File: src/rtl/systolic_sequencer.sv
// systolic_sequencer: two-pass control FSM for the 3x3 systolic convolution core.
// Pass 0 feeds FEED0_LEN entries, drains, shifts out and captures the three
// diagonal results. The array is then cleared, and pass 1 feeds FEED1_LEN
// entries, drains, shifts out and captures the summed fourth result.
// All outputs are Moore-decoded from the registered state and phase counter.
// Optional feature: define SYSTOLIC_SEQ_BACK2BACK_EN to let a start seen in
// DONE launch the next run directly, with no IDLE bubble.
module systolic_sequencer #(
  parameter int unsigned FEED0_LEN = 9,
  parameter int unsigned FEED1_LEN = 3,
  parameter int unsigned DRAIN_LEN = 6,
  parameter int unsigned SHIFT_LEN = 3
) (
  input  logic       clk_in,
  input  logic       rst,
  input  logic       start,
  input  logic       abort,
  output logic       busy,
  output logic       done,
  output logic       pass,
  output logic [3:0] sel,
  output logic       feed_valid,
  output logic       mode,
  output logic       pe_rst,
  output logic       cap0,
  output logic       cap1
);

  typedef enum logic [3:0] {
    S_IDLE   = 4'd0,
    S_FEED0  = 4'd1,
    S_DRAIN0 = 4'd2,
    S_SHIFT0 = 4'd3,
    S_CAP0   = 4'd4,
    S_CLR    = 4'd5,
    S_FEED1  = 4'd6,
    S_DRAIN1 = 4'd7,
    S_SHIFT1 = 4'd8,
    S_CAP1   = 4'd9,
    S_DONE   = 4'd10,
    S_ABORT  = 4'd11
  } state_t;

  // Compare the counter against LEN-1 so that it never has to wrap.
  localparam logic [7:0] F0_LAST = 8'(FEED0_LEN - 1);
  localparam logic [7:0] F1_LAST = 8'(FEED1_LEN - 1);
  localparam logic [7:0] DR_LAST = 8'(DRAIN_LEN - 1);
  localparam logic [7:0] SH_LAST = 8'(SHIFT_LEN - 1);

  state_t     r_state;
  logic [7:0] r_cnt;
  state_t     w_state_next;
  logic [7:0] w_cnt_next;
  logic       w_timed;

  // State and phase counter registers; reset returns to IDLE at once.
  always_ff @(posedge clk_in or posedge rst) begin
    if (rst) begin
      r_state <= S_IDLE;
      r_cnt   <= 8'd0;
    end else begin
      r_state <= w_state_next;
      r_cnt   <= w_cnt_next;
    end
  end

  // Next-state, counter and Moore output decode.
  always_comb begin
    w_state_next = r_state;
    w_timed      = 1'b0;
    busy         = (r_state != S_IDLE);
    done         = 1'b0;
    pass         = 1'b0;
    sel          = 4'd0;
    feed_valid   = 1'b0;
    mode         = 1'b0;
    pe_rst       = 1'b0;
    cap0         = 1'b0;
    cap1         = 1'b0;

    case (r_state)
      S_IDLE: begin
        if (start && !abort) w_state_next = S_FEED0;
      end
      S_FEED0: begin
        w_timed    = 1'b1;
        feed_valid = 1'b1;
        sel        = r_cnt[3:0];
        if (r_cnt == F0_LAST) w_state_next = S_DRAIN0;
      end
      S_DRAIN0: begin
        w_timed = 1'b1;
        if (r_cnt == DR_LAST) w_state_next = S_SHIFT0;
      end
      S_SHIFT0: begin
        w_timed = 1'b1;
        mode    = 1'b1;
        if (r_cnt == SH_LAST) w_state_next = S_CAP0;
      end
      S_CAP0: begin
        cap0         = 1'b1;
        w_state_next = S_CLR;
      end
      S_CLR: begin
        pass         = 1'b1;
        pe_rst       = 1'b1;
        w_state_next = S_FEED1;
      end
      S_FEED1: begin
        w_timed    = 1'b1;
        pass       = 1'b1;
        feed_valid = 1'b1;
        sel        = r_cnt[3:0];
        if (r_cnt == F1_LAST) w_state_next = S_DRAIN1;
      end
      S_DRAIN1: begin
        w_timed = 1'b1;
        pass    = 1'b1;
        if (r_cnt == DR_LAST) w_state_next = S_SHIFT1;
      end
      S_SHIFT1: begin
        w_timed = 1'b1;
        pass    = 1'b1;
        mode    = 1'b1;
        if (r_cnt == SH_LAST) w_state_next = S_CAP1;
      end
      S_CAP1: begin
        pass         = 1'b1;
        cap1         = 1'b1;
        w_state_next = S_DONE;
      end
      S_DONE: begin
        pass = 1'b1;
        done = 1'b1;
`ifdef SYSTOLIC_SEQ_BACK2BACK_EN
        if (start && !abort) w_state_next = S_FEED0;
        else                 w_state_next = S_IDLE;
`else
        w_state_next = S_IDLE;
`endif
      end
      S_ABORT: begin
        pe_rst       = 1'b1;
        w_state_next = S_IDLE;
      end
      default: begin
        w_state_next = S_IDLE;
      end
    endcase

    // Abort overrides every transition of a run in progress.
    if (abort && (r_state != S_IDLE) && (r_state != S_ABORT))
      w_state_next = S_ABORT;

    // Counter restarts on every state change and only runs in timed states.
    if (w_state_next != r_state) w_cnt_next = 8'd0;
    else if (w_timed)            w_cnt_next = r_cnt + 8'd1;
    else                         w_cnt_next = 8'd0;
  end

endmodule
File: config.mk
export PLATFORM = ihp-sg13g2
export DESIGN_NAME = systolic_sequencer
export DESIGN_NICKNAME = d
export VERILOG_FILES = /design/src/rtl/systolic_sequencer.sv
export SDC_FILE = /design/constraint.sdc
export NUM_CORES = 1
export LEC_CHECK = 0
export BUFFER_PORTS_ARGS = -buffer_cell sg13g2_buf_2
export CORE_MARGIN = 20
export CORE_UTILIZATION = 40
export CTS_BUF_LIST = sg13g2_buf_4
export CTS_CLUSTER_SIZE = 5
export DETAILED_ROUTE_END_ITERATION = 8
export PLACE_DENSITY = 0.67
export SETUP_SLACK_MARGIN = 0.3
export SYNTH_ARGS = -nofsm -noshare
export SYNTH_HDL_FRONTEND = slang
export SYNTH_SLANG_ARGS = --single-unit
export TNS_END_PERCENT = 50
File: constraint.sdc
create_clock -name clk_in -period 1.9 [get_ports clk_in]
set_input_delay 0.57 -clock clk_in [delete_from_list [all_inputs] [get_ports clk_in]]
set_output_delay 0.57 -clock clk_in [all_outputs]
set_load 0.05 [all_outputs]
======== After elaboration in Yosys (flattened, before gate mapping) ========
Cells that the tools add are included.
storage, ports and cells
  flip-flop bits (word level) ............. 12
  input port bits ......................... 4
  word-level logic and storage cells ...... 50
operators by class
  equal/unequal tests ..................... 16
  multiplexer cells ....................... 20
  add/sub/neg operators ................... 1
  reduce and logical (&&, ||, !) cells .... 11
operators with widths
  kind                                           number
  case mux 4 bit (10 select lines)               1
  two-way mux 4 bit                              9
  == test 4 x 3 -> 1 bit, second input constant  4
  == test 4 bit, second input constant           4
  two-way mux 8 bit                              2
  OR reduction 6 bit                             2
  adder 8 x 1 -> 8 bit, second input constant    1
  == test 4 x 2 -> 1 bit, second input constant  2
  == test 8 x 2 -> 1 bit, second input constant  1
  == test 8 x 3 -> 1 bit, second input constant  1
  == test 8 x 4 -> 1 bit, second input constant  1
  two-way mux 1 bit                              8
  OR reduction 2 bit                             3
  == test 4 x 1 -> 1 bit, second input constant  1
  zero test 4 bit                                1
  inequality test 4 bit                          1
  inequality test 4 bit, second input constant   1
  nonzero test 4 bit                             1
  logical AND 1 bit                              3
  zero test 1 bit                                1

======== Logic depth before layout (Yosys ltp) ========
Gate-level depths: netlist of run 1.
  depth in word-level cells ............... 7
  gate-level depth with buffers ........... 7

======== Worst setup path before layout of run 1 ========
OpenSTA, ideal clock, no wires.
  kind .................................... flip-flop to output port
  start point ............................. register r_state[0]
  end point ............................... output port sel[0]
  path slack .............................. 37 ps
  buffers on the path ..................... 1
  cell stages (with the launch flop) ...... 7
  required time ........................... 1330 ps
  arrival time ............................ 1293 ps
  cell sequence ........................... dfrbpq_1 -> buf_8 -> inv_1 -> nand2_1 -> mux2_1 -> nor2_1 -> and2_1
between the ends
  word-level cells in the longest chain between the ends .. 3
  elaborated cells between the ends (all ways) .. 4
RTL lines
  element                                                           line  source
  start, declared                                                   50    state_t r_state;
  start signal, assigned                                            62    r_state <= w_state_next;
  == test 4 x 3 -> 1 bit or == test 4 x 1 -> 1 bit (tied branches)  81    case (r_state)
  OR reduction 2 bit (no source line) (*)                           -
  two-way mux 4 bit (*)                                             81
  end, declared                                                     21    output logic [3:0] sel,
Mark *: on every way between the ends. The rest lies on a longest branch, timed or not.

======== Final worst setup path of run 1 ========
  start point ............................. register r_state[1]
  end point ............................... output port sel[2]
Same word-level chain as after synthesis.

==> results of run 1 <==
area by class of cell:
class	count	area [um^2]
clock buffer	3	43.5
fill	227	1870
inverter	6	38.1
multi-input combinational	95	987
sequential	12	593
timing repair buffer	34	327
per-stage QoR:
stage               total power [W]  setup WS [ns]  utilization (%)  instances  cell area [um^2]
global placement            0.00101          0.275             46.5        136              1790
floorplan                  0.000895          0.273                -        119              1670
CTS                         0.00121          0.291             49.0        142              1890
finish                      0.00126          0.324             51.5        150              1990
global route                0.00133          0.270             51.5        150              1990
detailed placement          0.00102          0.235             46.5        136              1790
per-layer routing:
metal   vias to the layer above  global-route usage, %  part of all wire (%)
Metal5                        -                      0                     0
Metal4                        0                 0.0905                   1.9
Metal3                       11                   5.76                    40
Metal2                      404                   11.6                    58
Metal1                      486                      -                     -
flip-flops by register name, indices dropped and copies added (netlist names):
signal / count
r_cnt: 8
r_state: 4
cell families (layout without fill, tap and decap cells):
kind of cell	after synthesis	in the layout	synth area share (%)
multiplexers	3	3	3.29
flip-flops	12	12	35.6
buffers and inverters	12	43	6.04
AO/OA/AOI/OAI	15	15	9.43
AND/OR/NAND/NOR	69	69	38.6
XOR/XNOR	8	8	7.03
where the power goes:
group          switching [W]  internal (W)
sequential         0.0000467      0.000410
clock              0.0000516     0.0000581
combinational       0.000406      0.000284
total               0.000504      0.000752
path summary, 6_finish.rpt:
path / to / slack, ns / start / depth (start not counted)
worst max register to register: r_cnt[5]$_DFF_PP0_ / 0.42 / r_cnt[5]$_DFF_PP0_ / 8
worst max-delay path: sel[2] / 0.32 / r_state[1]$_DFF_PP0_ / 5
worst min-delay path: r_cnt[0]$_DFF_PP0_ / 0.35 / r_cnt[0]$_DFF_PP0_ / 1
min in group asynchronous: r_state[2]$_DFF_PP0_ / 0.68 / rst / 2
worst min register to register: r_cnt[0]$_DFF_PP0_ / 0.35 / r_cnt[0]$_DFF_PP0_ / 1
max in group asynchronous: r_cnt[4]$_DFF_PP0_ / 0.92 / rst / 3
worst max-delay path, stage by stage (launching register included):
cell	delay (ns)
dfrbpq_2	0.22
nand2b_1	0.12
mux2_1	0.16
nor2_2	0.09
and2_2	0.11
buf_2	0.14
cells in the mapped netlist (all sizes together) (2+ instances only):
cell type / n
nor3: 14
nand2: 13
dfrbpq: 12
nor2: 10
nor2b: 7
buf: 6
inv: 6
nand4: 6
o21ai: 5
a21oi: 4
nand2b: 4
xnor2: 4
xor2: 4
a22oi: 3
and2: 3
mux2: 3
nand3: 3
a221oi: 2
nor4: 2
or2: 2
or3: 2
what timing repair did:
item                                    4_1_cts  5_1_grt
gates resized for setup                       5        9
endpoints found under the setup margin       16       18
setup buffers                                 3        8
pin swaps                                     2        6
cloned                                        0        0
==> key figures, run 1 <==
Run status
  – Status: completed

Route
  – WL Metal3: 1330 um
  – Antenna Nets Post-Route: 0
  – DR vias/cell: 6.01
  – Post-Route WL: 3290 um
  – WL Metal2: 1890 um
  – DRC errors left: 0
  – WL Metal4: 64 um
  – WL per Instance: 21.9 um
  – Via count: 901
  – Detailed router's first-iteration violation count: 64
  – DR pass1 iterations: 4

Finish
  – N_diodes: 0
  – Share of layout cells above drive strength 1: 25.3%
  – Fin nets: 156
  – Area Overhead vs Synth: 20.3%
  – Commonest non-fill, non-tap cell in the layout: buf_2
  – Most frequent cells in the layout: 15 x buf_2, 14 x nor3_1, 13 x buf_1

Die
  – Tapcells: 0
  – Die area: 0.0109 mm^2
  – Die X: 104 um
  – Die Y: 104 um
  – Starting Density: 42.8%
  – Core area: 0.00386 mm^2
  – IO Count: 16
  – Core Rows: 16

Global routing
  – Number of global-route vias before repair: 846
  – Total Routing Usage GR: 4.17%
  – First-pass GRT wire length: 5090 um
  – Total grt overflow: 0
  – Pin count of the biggest net entering global routing: 9
  – Initial antenna violation count: 0

Min path
  – Worst hold path class: flop to flop

Timing
  – Fin. max-slew vios: 0
  – Layout Skew: 0.00179 ns
  – Fin crit period: 1.58 ns
  – Max transition margin: 90.8%
  – Tcrit/Tclk final: 82.9%
  – Setup-failing EPs final: 0
  – RSZ-0062 raised after global routing: yes
  – Final Hold Slack: 0.350 ns
  – Max Freq: 635 MHz
  – Max-fanout violation count: 0
  – Fin Setup TNS: 0 ns
  – Final Hold Vio Count: 0
  – Worst-Margin Slew: 0.231 ns

Logic synthesis
  – Yosys Warn Count: 1
  – Share of Yosys cell area claimed by the top area cell type: 35.6%
  – Synth area leader: dfrbpq_1
  – Syn nets: 123
  – Post-synthesis area per instance: 13.9 um^2
  – Register area share after synthesis: 35.6%
  – Unique masters post-synth: 30
  – Synthesized area: 0.00165 mm^2
  – Top post-synthesis cells by area: dfrbpq_1 36%, nor3_1 7.7%, nand2_1 5.3%
  – Synth Instances: 119
  – Main flop type after synthesis: dfrbpq_1
  – Seq cells post-synth: 12

Setup path
  – Crit-path max FO: 8
  – Setup crit end kind: output port
  – Setup CP Type: flop to output port
  – Critical Path Start Type: flop
  – Critical Path RT: 1.33 ns
  – CP arrival: 1.01 ns

Clocking
  – H-tree levels: 1
  – Clock root cell: buf_4
  – Clock transition at path regs: 0.04 ns
  – CTS tree: built
  – Max Root-Sink Buffers: 2
  – Clock latency on the worst-skew pair: 0.17 ns
  – CTS Sinks: 12
  – Cts hold-fix bufs: 0
  – TritonCTS buffer count: 3

Placement
  – Port bufs: 15
  – Final GP Congestion: 0.499
  – Placed wire-length estimate: 2520 um

Pwr
  – Pwr Density: 632 mW/mm^2
  – VDD IR max: 0.00471 V
  – Leak Pwr: 126 nW

Job
  – Max-Cap Viols: 0
Note: power is estimated with default switching activity, not from simulation.
==> run 2, diff against run 1 <==
--- a/config.mk
+++ b/config.mk
@@ -5,13 +5,14 @@
 export SDC_FILE = /design/constraint.sdc
 export NUM_CORES = 1
 export LEC_CHECK = 0
+export ABC_AREA = 1
 export BUFFER_PORTS_ARGS = -buffer_cell sg13g2_buf_2
 export CORE_MARGIN = 20
 export CORE_UTILIZATION = 40
 export CTS_BUF_LIST = sg13g2_buf_4
 export CTS_CLUSTER_SIZE = 5
 export DETAILED_ROUTE_END_ITERATION = 8
-export PLACE_DENSITY = 0.67
+export PLACE_DENSITY = 0.69
 export SETUP_SLACK_MARGIN = 0.3
 export SYNTH_ARGS = -nofsm -noshare
 export SYNTH_HDL_FRONTEND = slang
==> constraint.sdc (replaced) <==
create_clock -name clk_in -period 1.3 [get_ports clk_in]
set_input_delay 0.39 -clock clk_in [delete_from_list [all_inputs] [get_ports clk_in]]
set_output_delay 0.39 -clock clk_in [all_outputs]
set_load 0.05 [all_outputs]
==> run 2 against run 1 <==
The run now ends with negative setup slack unresolved. Global-route usage grew 0.28 points. Sequential power up 42%. Design area increased by 17%. Critical path depth grew 2. Clock skew increased by 0.0041 ns. Wire length increased by 14%. Core utilization rose by 8.1 points. Largest cell class unchanged. Count of clock-buffer cells in the layout did not move. Combinational power is 78% higher. Via count is 14% higher. Largest power group unchanged. Flip-flop and latch count unchanged. Non-clock buffer count is 4 higher.
==> key figures, run 2 <==
Placement
  – Cell Area, Placed: 0.00185 mm^2 (+2.9%)
  – Placed wire-length estimate: 2470 um (-2.0%)
  – Port bufs: 15 (unchanged)
  – Final GP Congestion: 0.481 (-3.5%)

Logic synthesis
  – Share of Yosys cell area claimed by the top area cell type: 35.1% (-0.46 points)
  – Seq cells post-synth: 12 (unchanged)
  – Synth Instances: 140 (+18%)
  – Register area share after synthesis: 35.1% (-0.46 points)
  – Synth area leader: dfrbpq_1
  – Synthesized area: 0.00167 mm^2 (+1.3%)
  – Unique masters post-synth: 19 (-37%)
  – Commonest cells in the netlist: 28 x nand2_1, 20 x nor2_1, 16 x inv_1
  – Syn nets: 144 (+17%)
  – Main flop type after synthesis: dfrbpq_1
  – Post-synthesis area per instance: 12.0 um^2 (-14%)
  – Top-count cell post-synth: nand2_1
  – Yosys Warn Count: 1 (unchanged)
  – Top post-synthesis cells by area: dfrbpq_1 35%, nand2_1 12%, nor2_1 8.7%

Global routing
  – First-pass GRT wire length: 5510 um (+8.2%)
  – Total Routing Usage GR: 4.44% (+0.28 points)
  – Initial antenna violation count: 0 (unchanged)
  – Number of global-route vias before repair: 937 (+11%)
  – Total grt overflow: 0 (unchanged)
  – Pin count of the biggest net entering global routing: 9 (unchanged)

Route
  – DR pass1 iterations: 4 (unchanged)
  – WL per Instance: 20.7 um (-5.7%)
  – Detailed router's first-iteration violation count: 46 (-28%)
  – DR vias/cell: 5.62 (-6.4%)
  – Post-Route WL: 3760 um (+14%)
  – DRC errors left: 0 (unchanged)
  – Antenna Nets Post-Route: 0 (unchanged)
  – Via count: 1023 (+14%)

Setup path
  – Crit-path max FO: 5 (-3)
  – R2R depth: 11 (+3)
  – Critical Path RT: 0.91 ns (-0.42 ns)
  – R2R Setup Slk: 0.02 ns (-0.40 ns)
  – CP arrival: 0.95 ns (-0.06 ns)
  – R2R Path End: r_cnt[4]$_DFF_PP0_
  – Critical Path Start Type: flop
  – Setup crit end kind: output port
  – Reg2reg start: r_state[0]$_DFF_PP0_
  – Setup CP Type: flop to output port

Clocking
  – Clock latency on the worst-skew pair: 0.17 ns (about the same)
  – Clock transition at path regs: 0.05 ns (about the same)
  – CTS Sinks: 12 (unchanged)
  – H-tree levels: 1 (unchanged)
  – Clock root cell: buf_4
  – TritonCTS buffer count: 3 (unchanged)
  – CTS tree: built
  – Max Root-Sink Buffers: 2 (unchanged)

Timing
  – Final Hold Vio Count: 0 (unchanged)
  – Max-fanout violation count: 0 (unchanged)
  – Fin. max-slew vios: 0 (unchanged)
  – Max Freq: 747 MHz
  – Fin crit period: 1.34 ns
  – Worst Slack Setup Final: -0.0387 ns (-0.363 ns)
  – RSZ-0062 raised after global routing: yes
  – Layout Skew: 0.00593 ns (+0.00414 ns)
  – Max transition margin: 93.2% (+2.5 points)
  – Tcrit/Tclk final: 103%
  – Worst-Margin Slew: 0.170 ns (-0.0616 ns)
  – Setup-failing EPs final: 6 (+6)

Min path
  – Hold-critical path depth: 1 (unchanged)
  – Worst hold path startpoint: r_cnt[0]$_DFF_PP0_
  – Worst hold path class: flop to flop
  – Worst Hold Path EP: r_cnt[0]$_DFF_PP0_

Pwr
  – Gate power share: 60.1% (+5.2 points)
  – Pwr Density: 886 mW/mm^2 (+40%)
  – Clock share of power: 8.3% (-0.4 points)
  – Sw Ratio: 42.7% (+2.6 points)
  – Reg power frac: 31.7% (-4.6 points)
  – VDD IR max: 0.0157 V (+230%)
  – Internal power: 0.00118 W (+56%)
  – Leak Pwr: 119 nW (-5.5%)
  – Sw Pwr: 0.000877 W (+74%)

Finish
  – Most flops, register: r_cnt
  – Area Overhead vs Synth: 38.5%
  – Finished Cell Area: 0.00232 mm^2 (+17%)
  – Max reg flops: 8 (unchanged)
  – Most frequent cells in the layout: 24 x nand2_1, 21 x nor2_2, 17 x buf_1
  – Share of layout cells above drive strength 1: 45.1% (+20 points)
  – Util after Layout: 59.6% (+8.1 points)
  – N_diodes: 0 (unchanged)
  – Commonest non-fill, non-tap cell in the layout: nand2_1
  – Biggest regs: r_cnt x8, r_state x4
  – Fin nets: 187 (+20%)

Die
  – Die area: 0.0110 mm^2 (+0.82%)
  – Die X: 105 um (+0.41%)
  – Tapcells: 0 (unchanged)
  – Starting Density: 43.1% (+0.24 points)
  – Core area: 0.00389 mm^2 (+0.75%)
  – IO Count: 16 (unchanged)
  – Die Y: 105 um (+0.41%)
  – Core Rows: 16 (unchanged)

Job
  – Max-Cap Viols: 0 (unchanged)

Run status
  – Violated checks: negative setup slack
  – Status: finished, violations left
## run 2: cell families (layout without fill, tap and decap cells)
kind of cell	after synthesis	in the layout	synth area share, %
buf+inv	21	63	7.37
simple gates	92	92	47.1
compound gates	9	9	5.20
xor+xnor	6	6	5.20
flops	12	12	35.1
## run 2: worst max path at each step
stage	from	to	cells past startpoint
4_1_cts	r_state[0]$_DFF_PP0_	sel[1]	6
3_5_place_dp	abort	r_cnt[6]$_DFF_PP0_	10
2_1_floorplan	r_state[3]$_DFF_PP0_	r_cnt[0]$_DFF_PP0_	7
3_3_place_gp	abort	r_cnt[7]$_DFF_PP0_	10
6_report	r_state[1]$_DFF_PP0_	sel[1]	7
5_1_grt	r_state[0]$_DFF_PP0_	sel[1]	7
## run 2: worst max-delay path: stages, from the launching register on
cell and delay (ns):
dfrbpq_2 0.22, inv_2 0.06, nor2_2 0.09, nand2_2 0.08, inv_2 0.05, nor2_2 0.08
nor2_2 0.09, buf_8 0.11
## run 2: metrics by stage
step	hold slack [ns]	setup TNS, ns	worst slack, ns	total power, W	instances
6_report	0.327	-0.131	-0.0387	0.00205	182
5_1_grt	0.344	-1.19	-0.105	0.00215	182
4_1_cts	0.359	0	0.0107	0.00180	171
3_5_place_dp	0.344	0	0.0992	0.00148	156
3_3_place_gp	0.326	0	0.0974	0.00147	156
2_1_floorplan	0.300	0	0.0102	0.00129	140
## run 2: final cells by class
class,count,area [um^2]
Fill cell,194,1570
Multi-Input combinational cell,107,1080
Sequential cell,12,599
Timing Repair Buffer,38,461
Inverter,21,131
Clock buffer,3,43.5
Clock inverter,1,5.44
## run 2: timing repair
item / CTS / global route
pin swaps: 6 / 10
hold buffers: 0 / 0
setup endpoints to repair: 20 / 24
setup buffers: 11 / 11
resized for setup: 25 / 19
## run 2: power by group through the flow
stage          Clock, W  Sequential, W  Combinational (W)
5_1_grt        0.000179       0.000659            0.00131
3_5_place_dp          0       0.000662           0.000823
3_3_place_gp          0       0.000657           0.000815
4_1_cts        0.000169       0.000650           0.000979
6_report       0.000170       0.000651            0.00123
2_1_floorplan         0       0.000649           0.000644
## run 2: per-layer routing
metal / global-route usage, % / wire, um / up-vias / part of all wire (%)
Metal3: 5.27 / 1330 / 51 / 35
Metal5: 0 / 0 / - / 0
Metal1: - / - / 524 / -
Metal2: 13.5 / 2060 / 448 / 55
Metal4: 0.227 / 371 / 0 / 9.9
